**src/rtl/fetch_ctrl_pkg.sv**
```systemverilog
// Shared types and constants for the fetch stage: address/instruction widths,
// FSM encodings and the buffered fetch entry.
// Pure declarations, no logic.
package fetch_ctrl_pkg;

    typedef logic [63:0] u64;
    typedef logic [31:0] u32;

    localparam u64 PCINIT     = 64'h0000_0000_8000_0000;
    localparam int BUF_DEPTH  = 2;
    localparam u64 INST_BYTES = 64'd4;

    localparam logic [1:0] BUF_FULL = 2'(BUF_DEPTH);

    typedef logic [1:0] fetch_state_t;
    localparam fetch_state_t ST_IDLE  = 2'd0;
    localparam fetch_state_t ST_REQ   = 2'd1;
    localparam fetch_state_t ST_DRAIN = 2'd2;

    typedef struct packed {
        u64 pc;
        u32 inst;
    } fetch_entry_t;

endpackage

```
**src/rtl/fetch_skid_buf.sv**
```systemverilog
// Two-entry in-order buffer of fetched instructions toward decode.
// Latency: push in cycle N is visible at the head in cycle N+1.
// Backpressure: pop only when non-empty; push accepted if not full or popping; flush wins.
module fetch_skid_buf
    import fetch_ctrl_pkg::*;
(
    input  logic         clk,
    input  logic         resetn,
    input  logic         push_vld,
    input  fetch_entry_t push_dat,
    input  logic         pop_rdy,
    input  logic         flush,
    output logic         head_vld,
    output fetch_entry_t head_dat,
    output logic [1:0]   count
);

    fetch_entry_t head_q, head_d;
    fetch_entry_t tail_q, tail_d;
    logic [1:0]   count_q, count_d;
    logic         pop;
    logic         push_ok;

    assign pop     = pop_rdy && (count_q != 2'd0);
    assign push_ok = push_vld && ((count_q != BUF_FULL) || pop);

    always_comb begin
        head_d  = head_q;
        tail_d  = tail_q;
        count_d = count_q;
        if (flush) begin
            count_d = 2'd0;
        end else begin
            case ({push_ok, pop})
                2'b01: begin
                    head_d  = tail_q;
                    count_d = count_q - 2'd1;
                end
                2'b10: begin
                    if (count_q == 2'd0) head_d = push_dat;
                    else                 tail_d = push_dat;
                    count_d = count_q + 2'd1;
                end
                2'b11: begin
                    // With one entry the new data goes straight to the head slot
                    if (count_q == 2'd1) begin
                        head_d = push_dat;
                    end else begin
                        head_d = tail_q;
                        tail_d = push_dat;
                    end
                end
                default: ;
            endcase
        end
    end

    always_ff @(posedge clk) begin
        if (!resetn) begin
            head_q  <= '0;
            tail_q  <= '0;
            count_q <= 2'd0;
        end else begin
            head_q  <= head_d;
            tail_q  <= tail_d;
            count_q <= count_d;
        end
    end

    assign head_vld = (count_q != 2'd0);
    assign head_dat = head_q;
    assign count    = count_q;

endmodule

```
**src/rtl/fetch_ctrl.sv**
```systemverilog
// Fetch sequencer: owns the fetch PC, issues ibus requests, applies redirects.
// Latency: iresp_ok in cycle N gives out_valid in cycle N+1.
// Backpressure: requests issued only when a buffer slot is guaranteed; stalls go IDLE.
module fetch_ctrl
    import fetch_ctrl_pkg::*;
(
    input  logic        clk,
    input  logic        resetn,
    input  logic        redirect_valid,
    input  logic [63:0] redirect_pc,
    output logic        ireq_valid,
    output logic [63:0] ireq_addr,
    input  logic        iresp_ok,
    input  logic [31:0] iresp_data,
    output logic        out_valid,
    output logic [63:0] out_pc,
    output logic [31:0] out_inst,
    input  logic        out_ready,
    output logic [63:0] pc
);

    fetch_state_t state_q, state_d;
    u64           pc_q, pc_d;
    u64           stale_q, stale_d;
    logic         push;
    logic         flush;
    logic         pop;
    logic [1:0]   count;
    logic [1:0]   cnt_after_pop;
    fetch_entry_t push_dat;
    fetch_entry_t head_dat;

    assign pop           = out_valid && out_ready;
    assign cnt_after_pop = count - {1'b0, pop};
    assign push_dat      = '{pc: pc_q, inst: iresp_data};

    always_comb begin
        state_d = state_q;
        pc_d    = pc_q;
        stale_d = stale_q;
        push    = 1'b0;
        flush   = 1'b0;
        case (state_q)
            ST_IDLE: begin
                if (cnt_after_pop <= BUF_FULL - 2'd1) state_d = ST_REQ;
            end
            ST_REQ: begin
                if (iresp_ok) begin
                    push    = 1'b1;
                    pc_d    = pc_q + INST_BYTES;
                    // Keep requesting only if the slot for the next response is free
                    state_d = (cnt_after_pop == 2'd0) ? ST_REQ : ST_IDLE;
                end
            end
            ST_DRAIN: begin
                if (iresp_ok) state_d = ST_REQ;
            end
            default: state_d = ST_IDLE;
        endcase

        if (redirect_valid) begin
            flush = 1'b1;
            push  = 1'b0;
            pc_d  = redirect_pc;
            // An outstanding request must complete on its original address first
            if (state_q == ST_REQ && !iresp_ok) begin
                state_d = ST_DRAIN;
                stale_d = pc_q;
            end else if (state_q == ST_DRAIN && !iresp_ok) begin
                state_d = ST_DRAIN;
            end else begin
                state_d = ST_REQ;
            end
        end
    end

    always_ff @(posedge clk) begin
        if (!resetn) begin
            state_q <= ST_IDLE;
            pc_q    <= PCINIT;
            stale_q <= '0;
        end else begin
            state_q <= state_d;
            pc_q    <= pc_d;
            stale_q <= stale_d;
        end
    end

    fetch_skid_buf u_buf (
        .clk      (clk),
        .resetn   (resetn),
        .push_vld (push),
        .push_dat (push_dat),
        .pop_rdy  (out_ready),
        .flush    (flush),
        .head_vld (out_valid),
        .head_dat (head_dat),
        .count    (count)
    );

    assign ireq_valid = (state_q == ST_REQ) || (state_q == ST_DRAIN);
    assign ireq_addr  = (state_q == ST_DRAIN) ? stale_q : pc_q;
    assign out_pc     = head_dat.pc;
    assign out_inst   = head_dat.inst;
    assign pc         = pc_q;

endmodule

```
**config.mk**
```make
export PLATFORM = ihp-sg13g2
export DESIGN_NAME = fetch_ctrl
export DESIGN_NICKNAME = d
export VERILOG_FILES = /design/src/rtl/fetch_ctrl_pkg.sv /design/src/rtl/fetch_skid_buf.sv /design/src/rtl/fetch_ctrl.sv
export SDC_FILE = /design/constraint.sdc
export NUM_CORES = 1
export LEC_CHECK = 0
export BUFFER_PORTS_ARGS = -buffer_cell sg13g2_buf_4
export CAP_MARGIN = 25
export CELL_PAD_IN_SITES_DETAIL_PLACEMENT = 0
export CELL_PAD_IN_SITES_GLOBAL_PLACEMENT = 1
export CORE_MARGIN = 20
export CORE_UTILIZATION = 40
export DETAILED_ROUTE_END_ITERATION = 10
export PLACE_DENSITY = 0.71
export SLEW_MARGIN = 10
export SYNTH_ARGS = -nofsm -noshare
export SYNTH_HDL_FRONTEND = slang
export SYNTH_SLANG_ARGS = --single-unit
```
**constraint.sdc**
```tcl
create_clock -name clk -period 2.2 [get_ports clk]
set_clock_uncertainty 0.2 [all_clocks]
set_input_delay 0.22 -clock clk [delete_from_list [all_inputs] [get_ports clk]]
set_output_delay 0.22 -clock clk [all_outputs]
set_load 0.02 [all_outputs]
```
* Yosys cells after proc, flatten, opt, wreduce, memory -nomap -nowiden *
Index checks and enable logic that the tools add are counted.

word-level totals
  bits in registers = 324
  input port bits = 101
  output and inout port bits = 226
  word-level logic and storage cells = 73

operators by class
  add/sub/neg operators = 4
  magnitude comparators = 1
  eq/ne operators = 13
  mux-type cells = 23
  bitwise gates (word level) = 2
  reduce and logical (&&, ||, !) cells = 22

operator list
  kind                                                                   count
  96-bit two-way mux                                                     4
  96-bit one-hot mux with 3 select lines                                 1
  64-bit two-way mux                                                     4
  96-bit one-hot mux with 2 select lines                                 1
  64-bit by 3-bit adder with 64-bit output, second input constant        1
  2-bit two-way mux                                                      6
  2-bit nonzero test                                                     5
  3-bit != test, second input constant                                   3
  2-bit by 1-bit == test with 1-bit output, second input constant        3
  2-bit == test, second input constant                                   3
  2-bit zero test                                                        3
  2-bit != test, second input constant                                   3
  2-bit one-hot mux with 3 select lines                                  1
  3-bit AND reduction                                                    2
  1-bit two-way mux                                                      5
  1-bit logical AND                                                      4
  2-bit one-hot mux with 2 select lines                                  1
  2-bit AND reduction                                                    2
  4-bit AND reduction                                                    1
  3-bit nonzero test                                                     1
  2-bit by 1-bit adder with 2-bit output, second input constant          1
  2-bit by 1-bit <= comparator with 1-bit output, second input constant  1
  1-bit logical OR                                                       2
  2-bit by 1-bit != test with 1-bit output, second input constant        1
  other kinds (5)                                                        6

* Logic depth before layout (Yosys ltp) *
Gate-level depths: netlist (run 1).

  word-level depth = 8
  gate-level depth with buffers = 11
  gate-level depth less buffers = 5

* By module *
From an unflattened synthesis (run 1), not the netlist that was laid out.

second synthesis, totals
  cell total of the unflattened synthesis = 1804
  area total of the unflattened synthesis = 31543.3 um^2

by module, submodules not included
  module          times used  cells an instance  area an instance (um^2)  seq. area each (um^2)
  fetch_skid_buf  1           883                17242.2                  9503.8
  fetch_ctrl      1           921                14301.1                  6368.5

* Worst setup path after synthesis (run 1) *
Ideal clock, no wire load.

  kind = register to register
  start = register pc_q[7], in the netlist pc[7]
  end = register pc_q[47], in the netlist pc[47]
  library setup time = 0.120 ns
  arrival time = 1.498 ns
  data required time = 1.880 ns
  slack = 0.382 ns
  cell stages (with the launch flop) = 10
  path buffers = 4
  period minus slack after synthesis = 1.818 ns
  path through = dfrbpq_1 > buf_8 > nand4_1 > buf_4 > or4_1 > buf_4 > nor4_2 > buf_8 > a21o_2 > and4_1

between the ends
  cells in the longest elaborated chain, start to end = 4

RTL lines
  element                                   line              source
  from (decl)                               fetch_ctrl.sv:23  u64 pc_q, pc_d;
  from (signal assigned)                    fetch_ctrl.sv:84  pc_q <= pc_d;
  64-bit by 3-bit adder with 64-bit output  fetch_ctrl.sv:50  pc_d = pc_q + INST_BYTES;
  64-bit two-way mux                        fetch_ctrl.sv:48  if (iresp_ok) begin
  64-bit two-way mux                        fetch_ctrl.sv:43  case (state_q)
  64-bit two-way mux                        fetch_ctrl.sv:61  if (redirect_valid) begin

No other way between the ends. The select of a mux whose other input is x is not followed.
A chain may end at the register's enable or synchronous reset.

* Worst setup path in the final report (run 1) *
  start = input port iresp_ok
  end = register pc_q[35], in the netlist pc[35]

between the ends
  cells in the longest elaborated chain, start to end = 2

RTL lines
  element                               line              source
  from (decl)                           fetch_ctrl.sv:13  input logic iresp_ok,
  2-bit nonzero test (no source line)   -
  2-bit AND reduction (no source line)  -

No other way between the ends.

==> results of run 1 <==
-- per-layer routing --
layer   up-vias  GRT usage  part of all wire
Metal1     8329          -                 -
Metal3      284      0.170              0.47
Metal5        -          0                 0
Metal2     7217      0.236              0.51
Metal4        0    0.00165             0.024
-- state kept, by name (all words and copies together) (netlist names) --
signal,count
u_buf.head_dat,96
u_buf.count,2
stale_q,64
pc,64
state_q,2
u_buf.tail_q,96
-- worst paths after layout --
| kind | startpoint | endpoint | cells past startpoint |
|---|---|---|---|
| max reg2reg | pc[17] | pc[59] | 8 |
| min | redirect_valid | state_q[1] | 4 |
| max | iresp_ok | pc[35] | 10 |
| min reg2reg | stale_q[60] | stale_q[60] | 2 |
-- final cells by class --
class | count | area [sq um] | share of cell area
flip-flops and latches | 324 | 15900 | 0.360
multi-input cells | 1355 | 14300 | 0.324
repair buffers | 736 | 8910 | 0.202
clock buffers | 57 | 2590 | 0.0586
tie cells | 324 | 2350 | 0.0533
inverters | 21 | 114 | 0.00259
clock inverters | 1 | 10.9 | 0.000247
-- synthesized netlist by cell type --
master    instances  share of area
a21o_1            8         0.0031
a21o_2            1        0.00045
a21oi_1         119          0.033
a21oi_2           1        0.00045
a22oi_1           1        0.00033
and2_1          113          0.032
and3_1          105          0.041
and4_1           27          0.012
buf_1           162          0.036
buf_2            67          0.019
buf_4            10         0.0045
buf_8            12         0.0087
dfrbpq_1        324           0.49
inv_1            21         0.0035
mux2_1          145          0.081
nand2_1         119          0.027
nand2b_1        175          0.049
nand3_1         223          0.062
nand3b_1          1        0.00039
nand4_1          19         0.0064
nor2_1           24         0.0054
nor2b_1           5         0.0014
nor3_1           22         0.0061
nor4_1           19         0.0064
nor4_2            3         0.0020
o21ai_1         162          0.045
or2_1            14         0.0039
or4_1            12         0.0054
tiehi             1        0.00022
xnor2_1          26          0.012
xor2_1           11         0.0049
-- kinds of logic after synthesis --
logic type      after synthesis  synth area share
flops                       324             0.488
mux                         145            0.0809
compound gates              292            0.0828
simple gates                881             0.260
buf+inv                     272            0.0716
other cells                   1          0.000223
xor+xnor                     37            0.0165
-- power by group through the flow --
stage / Combinational, uW / Clock (uW) / Sequential, uW
finish: 1510 / 5660 / 8350
floorplan: 682 / 0 / 8440
global placement: 1390 / 0 / 8410
global route: 1650 / 5940 / 8370
detailed placement: 1400 / 0 / 8410
CTS: 1520 / 5720 / 8350
-- worst min-delay path, cell delays in order --
cell and delay, ns:
buf_4 0.09, nor2b_1 0.09, a21oi_1 0.09, nor3_1 0.04
-- through the flow --
stage          hold slack [ns]  instances  cell area, sq um   util
2_1_floorplan           0.0830       2275             34800      -
3_3_place_gp            0.0912       2660             39900  0.501
3_5_place_dp            0.0946       2660             39900  0.501
4_1_cts                 0.0403       2817             44100  0.554
5_1_grt                 0.0679       2818             44100  0.555
6_report                0.0942       2818             44100  0.555
-- placed cells by master, fill, tap and decap left out, drive strengths merged --
master       count
xor2            11
or4             12
or2             14
inv             22
tiehi          324
xnor2           26
a22oi            1
a21o             9
nand4           19
o21ai          162
dlygate4sd3     99
and3           105
dfrbpq         324
nor2b            5
nand3          223
nor2            24
mux2           145
nor3            22
nand2          119
a21oi          120
buf            694
nand2b         175
nor4            22
and2           113
nand3b           1
and4            27
-- what timing repair did --
| action | CTS | global route |
|---|---|---|
| hold buffers | 99 | 0 |
| setup buffers | 0 | 1 |
| resized for setup | 0 | 2 |
| setup endpoints to repair | 0 | 144 |
| endpoints found under the hold margin | 120 | 0 |
==> reports/qor.csv, run 1 <==
stage,metric,value,unit
setup_path,crit path DAT,2.09,ns
timing,Fmax,0.468,GHz
job,max-cap viol count,0,
setup_path,WS Path Type,input pin to register,
synthesis,synthesized area,0.0325,sq mm
floorplan,initial cell density of the core,0.408,
floorplan,Die W,325,microns
route,Metal3 wire len,38600,microns
floorplan,height of the die,325,microns
setup_path,crit path capture type,register,
synthesis,Mapped Cells,1952,
route,DRC,0,
clocking,"CTS clk-pin slew, worst paths",0.03,ns
placement,Detail Placement HPWL,64400,microns
timing,max-fanout violation count,0,
floorplan,num ports,327,
timing,Worst-Margin Slew,0.464,ns
setup_path,Crit Path Max Fanout,8,
synthesis,count of cell types in the netlist,31,
timing,Slew HR,0.815,
cells_and_area,Layout area overhead,35.8,%
timing,post-route minimum period,2.14,ns
outcome,status,"complete, no violations",
route,WL Metal4,1990,microns
timing,Finish-stage setup viols,0,
setup_path,CP bufs+invs,5,
setup_path,CP Data Required Time,2.15,ns
synthesis,register area share after synthesis,0.488,
placement,IO Port Bufs,326,
timing,RSZ-0062 raised after global routing,false,
power_and_ir_drop,Leak,2.53,uW
power_and_ir_drop,combinational group share of total power,0.097,
route,DRT Metal2 WL,41900,microns
route,DR WL/cell,29.3,microns
timing,period utilization,0.971,
setup_path,cell family with most CP delay,buffers and inverters,
route,Routed WL,82500,microns
global_routing,GR Overflow Total,0,
route,DR iter-0 viols,694,
route,post-route ant nets,0,
power_and_ir_drop,Pwr per Cell Area,352,mW/mm^2
clocking,CTS Buf Count,50,
clocking,clk buf depth,3,
cells_and_area,final-stage net count,2913,
timing,total negative slack,0,ns
power_and_ir_drop,Int Pwr,12700,uW
floorplan,core box area,0.0796,sq mm
synthesis,Seq cells post-synth,324,
clocking,CTS tree,built,
min_path,worst hold path class,input pin to register,
power_and_ir_drop,Final Power,15500,uW
global_routing,first-pass GRT wire length,123000,microns
timing,fin worst setup slack,0.0628,ns
synthesis,Mean Syn Cell Area,16.7,sq um
placement,RePlAce Congestion,0.572,
power_and_ir_drop,Switching Power,2800,uW
clocking,CTS root buf,buf_16,
route,iteration count of the initial detailed-routing pass,6,
setup_path,Critical-path top delay cell,dlygate4sd3_1,
timing,Final Slew Violations,0,
power_and_ir_drop,sw frac,0.180,
global_routing,largest net degree at the start of global routing,9,
clocking,htree depth,3,
global_routing,Tot GR Track Use,0.100,
route,routed vias/inst,5.62,
floorplan,Cell Rows,74,
power_and_ir_drop,Flop pwr share,0.538,
timing,final hold viol count,0,
floorplan,total die area,0.106,sq mm
global_routing,vias in the first global route,16615,
cells_and_area,fraction of layout cells with a size suffix above 1,0.158,
synthesis,Yosys warnings,1,
setup_path,"slowest stage delay, CP",0.39,ns
cells_and_area,Antenna diodes,0,
route,Vias,15830,
cells_and_area,fillers,4364,
placement,pre-CTS setup slack,0.116,ns
power_and_ir_drop,Clk pwr share,0.365,
clocking,Sink Count,324,
setup_path,FF-to-FF setup slack,0.24,ns
clocking,Worst-Skew Late Latency,0.28,ns
setup_path,CP Launch Type,input pin,
power_and_ir_drop,Max VDD drop,0.00832,V
global_routing,number of antenna violations at the first check in global routing,0,
floorplan,Taps Inserted,0,
setup_path,critical-path cell list,dlygate4sd3_1 > buf_4 > nand3b_1 > buf_4 > buf_1 > or4_1 > buf_1 > nor4_1 > xnor2_1 > a21oi_1,
No activity file was read; power rests on OpenSTA's default activity.
==> run 2, diff against run 1 <==
--- a/config.mk
+++ b/config.mk
@@ -12,7 +12,7 @@
 export CORE_MARGIN = 20
 export CORE_UTILIZATION = 40
 export DETAILED_ROUTE_END_ITERATION = 10
-export PLACE_DENSITY = 0.71
+export PLACE_DENSITY_LB_ADDON = 0.1
 export SLEW_MARGIN = 10
 export SYNTH_ARGS = -nofsm -noshare
 export SYNTH_HDL_FRONTEND = slang
==> run 2 against run 1 <==
Non-clock buffer count down 1. Flip-flop and latch count is the same. Hold slack got worse by 0.055 ns. Routed wire length fell by 1.2%. Setup slack better by 0.052 ns. Maximum frequency is 2.5% higher. Highest routed layer unchanged. Utilization down 0.20 points. Register-to-register slack got worse by 0.03 ns.
==> reports/qor.csv, run 2 (synthesis results as in run 1) <==
stage,metric,value,unit
cells_and_area,most frequent cells in the layout,"buf_4, dfrbpq_1, tiehi",
timing,Slew HR,0.845,
setup_path,crit path DAT,2.05,ns
setup_path,crit path capture type,register,
global_routing,GR Overflow Total,0,
global_routing,grt Metal4 use,0.00385,
route,DRT Metal2 WL,42700,microns
clocking,CTS root buf,buf_16,
global_routing,first-pass GRT wire length,123000,microns
global_routing,gr busiest metal,Metal2,
route,Routed WL,81500,microns
timing,Worst-Margin Slew,0.388,ns
cells_and_area,"Core Util, Final",0.552,
timing,total negative slack,0,ns
placement,IO Port Bufs,326,
setup_path,CP Data Required Time,2.16,ns
floorplan,num ports,327,
clocking,Sink Count,324,
global_routing,largest net degree at the start of global routing,9,
timing,final hold viol count,0,
job,max-cap viol count,0,
timing,worst hold margin,0.0396,ns
setup_path,CP Launch Type,input pin,
timing,post-route minimum period,2.09,ns
cells_and_area,Layout area overhead,35.3,%
min_path,worst hold path class,input pin to register,
route,DRC,0,
floorplan,Cell Rows,74,
setup_path,FF-to-FF setup slack,0.21,ns
cells_and_area,"commonest non-fill, non-tap cell in the layout",buf_4,
timing,RSZ-0062 raised after global routing,false,
timing,Finish-stage setup viols,0,
power_and_ir_drop,Clk pwr share,0.366,
power_and_ir_drop,Int Pwr,12700,uW
route,post-route ant nets,0,
global_routing,vias in the first global route,16700,
timing,period utilization,0.948,
clocking,"CTS clk-pin slew, worst paths",0.03,ns
cells_and_area,Reg area,0.0159,sq mm
route,Metal3 wire len,37000,microns
floorplan,core box area,0.0796,sq mm
power_and_ir_drop,Max VDD drop,0.00920,V
setup_path,Crit Path Max Fanout,8,
floorplan,Taps Inserted,0,
power_and_ir_drop,Flop pwr share,0.538,
route,DR WL/cell,28.9,microns
cells_and_area,area occupied by multi-input gates,0.0143,sq mm
timing,max-fanout violation count,0,
clocking,Worst-Skew Late Latency,0.29,ns
cells_and_area,Antenna diodes,0,
global_routing,Metal2 usage in global routing,0.237,
setup_path,reg-to-reg critical path startpoint,pc[20],
global_routing,GR Metal3 Demand/Resource,0.164,
min_path,hold endpoint,u_buf.count[1],
cells_and_area,fillers,4403,
clocking,post-CTS setup buffers,0,
power_and_ir_drop,sw frac,0.181,
route,WL Metal4,1880,microns
outcome,status,"complete, no violations",
power_and_ir_drop,Leak,2.53,uW
clocking,htree depth,3,
route,DR iter-0 viols,751,
global_routing,Tot GR Track Use,0.0994,
global_routing,number of antenna violations at the first check in global routing,0,
floorplan,Die W,325,microns
clocking,CTS tree,built,
timing,Final Slew Violations,0,
setup_path,WS Path Type,input pin to register,
clocking,CTS Buf Count,50,
cells_and_area,fraction of layout cells with a size suffix above 1,0.154,
cells_and_area,final-stage net count,2912,
power_and_ir_drop,combinational group share of total power,0.096,
placement,Detail Placement HPWL,64200,microns
placement,RePlAce Congestion,0.571,
min_path,hold_sp,out_ready,
power_and_ir_drop,Switching Power,2800,uW
route,iteration count of the initial detailed-routing pass,4,
floorplan,total die area,0.106,sq mm
route,routed vias/inst,5.55,
route,Vias,15637,
clocking,clk buf depth,3,
floorplan,height of the die,325,microns
min_path,hold depth,4,
timing,Fmax,0.479,GHz
setup_path,R2R Path End,pc[59],
setup_path,Worst R2R Path Depth,7,
power_and_ir_drop,Pwr per Cell Area,353,mW/mm^2
floorplan,initial cell density of the core,0.408,
## run 2: power by group through the flow
stage | clock network, uW | logic, uW | registers (uW)
after floorplan | 0 | 682 | 8440
after global placement | 0 | 1380 | 8410
after detailed placement | 0 | 1390 | 8410
after CTS | 5750 | 1510 | 8350
after global routing | 5950 | 1630 | 8370
final | 5680 | 1490 | 8350
## run 2: worst max-delay path by stage
stage | startpoint | end | slack (ns) | cells after the start
2_1_floorplan | pc[7] | pc[47] | 0.38 | 9
3_3_place_gp | iresp_ok | pc[59] | 0.23 | 7
3_5_place_dp | iresp_ok | pc[59] | 0.18 | 7
4_1_cts | state_q[1] | ireq_addr[4] | 0.07 | 6
5_1_grt | iresp_ok | u_buf.head_dat[23] | 0.008 | 12
6_report | iresp_ok | u_buf.head_dat[30] | 0.11 | 12
## run 2: per-layer routing
| metal | part of all wire | vias to the layer above |
|---|---|---|
| Metal1 | - | 8330 |
| Metal2 | 0.52 | 7112 |
| Metal3 | 0.45 | 195 |
| Metal4 | 0.023 | 0 |
| Metal5 | 0 | - |
## run 2: per-stage QoR
step	area, sq um	total power [uW]	cells	worst slack, ns
3_5_place_dp	39800	9800	2661	0.183
5_1_grt	44000	16000	2817	0.00759
2_1_floorplan	34800	9120	2275	0.382
3_3_place_gp	39800	9790	2661	0.229
6_report	44000	15500	2817	0.114
4_1_cts	44000	15600	2817	0.0651
## run 2: timing repair
item,CTS,global route
endpoints found under the setup margin,0,34
gates resized for setup,0,2
hold endpoints to repair,127,0
hold buffers,98,0
## run 2: worst max-delay path, cell delays in order
cell and delay, ns:
dlygate4sd3_1 0.37, buf_4 0.11, nand3b_1 0.16, buf_1 0.15, buf_1 0.13, nor2_1 0.09, buf_2 0.14, buf_2 0.15
buf_1 0.20, nand3_1 0.13, nand3_1 0.07, and3_1 0.12
## run 2: layout make-up
type	instances	area share
inverters	21	0.00260
clock inverters	1	0.000247
multi-input cells	1355	0.325
tie cells	324	0.0535
clock buffers	57	0.0588
flip-flops and latches	324	0.361
repair buffers	735	0.199
==> run 3, diff against run 2 <==
--- a/config.mk
+++ b/config.mk
@@ -16,4 +16,5 @@
 export SLEW_MARGIN = 10
 export SYNTH_ARGS = -nofsm -noshare
 export SYNTH_HDL_FRONTEND = slang
+export SYNTH_HIERARCHICAL = 1
 export SYNTH_SLANG_ARGS = --single-unit
==> run 3 against run 2 <==
Non-clock buffer count shrank 4. Clock power hardly changed. Global-route usage up 0.091 points. Via count down 1.1%. Register-to-register slack barely moved. Power decreased by 1.4%. Maximum frequency increased by 3.3%. Cell count fell by 3.6%. Critical endpoint is now pc[50]. First-iteration DRC count is 17% lower.
==> reports/qor.csv, run 3 <==
stage,metric,value,unit
route,iteration count of the initial detailed-routing pass,5,
power_and_ir_drop,Leak,2.46,uW
route,Metal3 wire len,38000,microns
route,DR iter-0 viols,626,
timing,Worst-Margin Slew,0.554,ns
outcome,status,"complete, no violations",
timing,post-route minimum period,2.02,ns
setup_path,Crit Path Max Fanout,8,
synthesis,ys flop type,dfrbpq_1,
timing,Finish-stage setup viols,0,
synthesis,Seq cells post-synth,324,
route,WL Metal4,1370,microns
floorplan,num ports,327,
cells_and_area,most frequent cells in the layout,"buf_4, dfrbpq_1, tiehi",
route,post-route ant nets,0,
min_path,hold_sp,redirect_valid,
setup_path,FF-to-FF setup slack,0.20,ns
clocking,CTS tree,built,
synthesis,Yosys top cell area share,0.503,
synthesis,simple-gate area share of the yosys netlist,0.127,
floorplan,Taps Inserted,0,
cells_and_area,"Core Util, Final",0.554,
global_routing,Tot GR Track Use,0.100,
setup_path,reg-to-reg critical path startpoint,pc[22],
clocking,Worst-Skew Late Latency,0.28,ns
synthesis,Synth area leader,dfrbpq_1,
cells_and_area,final-stage net count,2810,
timing,max-fanout violation count,0,
setup_path,CP Launch Type,input pin,
timing,RSZ-0062 raised after global routing,false,
synthesis,most numerous cell in the Yosys netlist,dfrbpq_1,
cells_and_area,"commonest non-fill, non-tap cell in the layout",buf_4,
floorplan,total die area,0.103,sq mm
global_routing,GR Overflow Total,0,
floorplan,Die W,321,microns
cells_and_area,Layout area overhead,35.9,%
placement,DP Cell Count,2559,
timing,total negative slack,0,ns
cells_and_area,fraction of layout cells with a size suffix above 1,0.155,
placement,Detail Placement HPWL,63000,microns
route,DRC,0,
placement,IO Port Bufs,326,
setup_path,CP Data Required Time,2.16,ns
setup_path,crit path DAT,1.98,ns
synthesis,main combinational cell family by area after synthesis,compound AO/OA/AOI/OAI gates,
cells_and_area,Antenna diodes,0,
synthesis,mux cell area share after synthesis,0.0989,
clocking,"CTS clk-pin slew, worst paths",0.03,ns
synthesis,Post-synth top cells,"dfrbpq_1, a21oi_1, o21ai_1",
setup_path,crit path capture type,register,
global_routing,vias in the first global route,16294,
power_and_ir_drop,Max VDD drop,0.00889,V
timing,Slew HR,0.779,
setup_path,Critical path origin,iresp_ok,
timing,Fmax,0.495,GHz
cells_and_area,fillers,4242,
synthesis,Compound-Gate Fraction of Synth Area,0.181,
route,routed vias/inst,5.69,
setup_path,WS Path Type,input pin to register,
cells_and_area,"non-filler cells, final",2715,
floorplan,Cell Rows,73,
synthesis,Mean Syn Cell Area,17.5,sq um
floorplan,core box area,0.0774,sq mm
timing,period utilization,0.918,
synthesis,XOR/XNOR share of the synthesized area,0.0110,
clocking,htree depth,3,
route,Vias,15458,
placement,pre-CTS setup slack,0.209,ns
clocking,CTS Buf Count,50,
clocking,Sink Count,324,
global_routing,number of antenna violations at the first check in global routing,0,
synthesis,register area share after synthesis,0.503,
floorplan,height of the die,321,microns
synthesis,Yosys warnings,4,
synthesis,Mapped Cells,1804,
job,max-cap viol count,0,
synthesis,count of cell types in the netlist,32,
clocking,Post-CTS Resized,0,
power_and_ir_drop,Pwr per Cell Area,357,mW/mm^2
clocking,CTS root buf,buf_16,
synthesis,Synth area leaders,"dfrbpq_1, mux2_1, a21oi_1",
timing,Final Slew Violations,0,
floorplan,initial cell density of the core,0.408,
timing,fin worst setup slack,0.180,ns
global_routing,first-pass GRT wire length,120000,microns
min_path,worst hold path class,input pin to register,
global_routing,largest net degree at the start of global routing,9,
route,Routed WL,80500,microns
timing,final hold viol count,0,
synthesis,synthesized area,0.0315,sq mm
clocking,clk buf depth,3,
route,DRT Metal2 WL,41200,microns
route,DR WL/cell,29.6,microns
placement,RePlAce Congestion,0.543,
==> run 3: changes by cell type after synthesis, sizes merged, moves of 12 or more <==
cell / delta
a21oi: +190
nand3: -185
buf: -51
nand2: -21
nand2b: -160
and3: -100
mux2: +27
o21ai: +146
xnor2: -12
==> run 3: what timing repair did <==
item	4_1_cts	5_1_grt
hold buffers	98	0
hold endpoints to repair	131	0
setup endpoints to repair	0	0
setup buffers	0	0
==> run 3: path summary, 6_finish.rpt <==
path	cells past startpoint	end
worst min-delay path	4	pc[3]
worst min register to register	2	stale_q[0]
worst max-delay path	10	pc[50]
worst max register to register	6	pc[60]
==> run 3: cell type report <==
type,instances,area (sq um),area share
Clock buffer,57,2590,0.0603
Clock inverter,1,10.9,0.000254
Sequential cell,324,15900,0.370
Timing Repair Buffer,731,8730,0.204
Tie cell,324,2350,0.0549
Multi-Input combinational cell,1255,13200,0.308
Inverter,23,125,0.00292
==> run 3: kinds of logic (layout without fill, tap and decap cells) <==
family          Yosys count  in the layout
compound gates          627            627
xor+xnor                 24             24
flops                   324            324
buf+inv                 223            812
mux                     172            172
other cells               2            324
simple gates            432            432
==> run 3: metal layers <==
metal   vias to the layer above  part of all wire  global-route usage
Metal1                     8114                 -                   -
Metal2                     7144              0.51               0.234
Metal3                      200              0.47               0.171
Metal4                        0             0.017             0.00166
Metal5                        -                 0                   0
==> run 3: power by group <==
group          internal (uW)  switching (uW)
sequential              8180            98.2
clock                   3770            1900
combinational            607             748
total                  12600            2740
==> run 3: worst max-delay path: stages <==
cell and delay [ns]:
dlygate4sd3_1 0.37, buf_4 0.12, nand3b_1 0.10, buf_1 0.22
or4_1 0.26, nor4_1 0.13, buf_1 0.15, buf_1 0.18
and4_1 0.19, nor3_1 0.04
==> run 3: per-stage QoR <==
stage	total power, uW	area (sq um)	hold slack [ns]
final	15300	42900	0.0888
after global routing	15700	42900	0.0752
after CTS	15400	42900	0.0526
after detailed placement	9590	38700	0.0975
after global placement	9580	38700	0.0935
after floorplan	8960	33900	0.0851
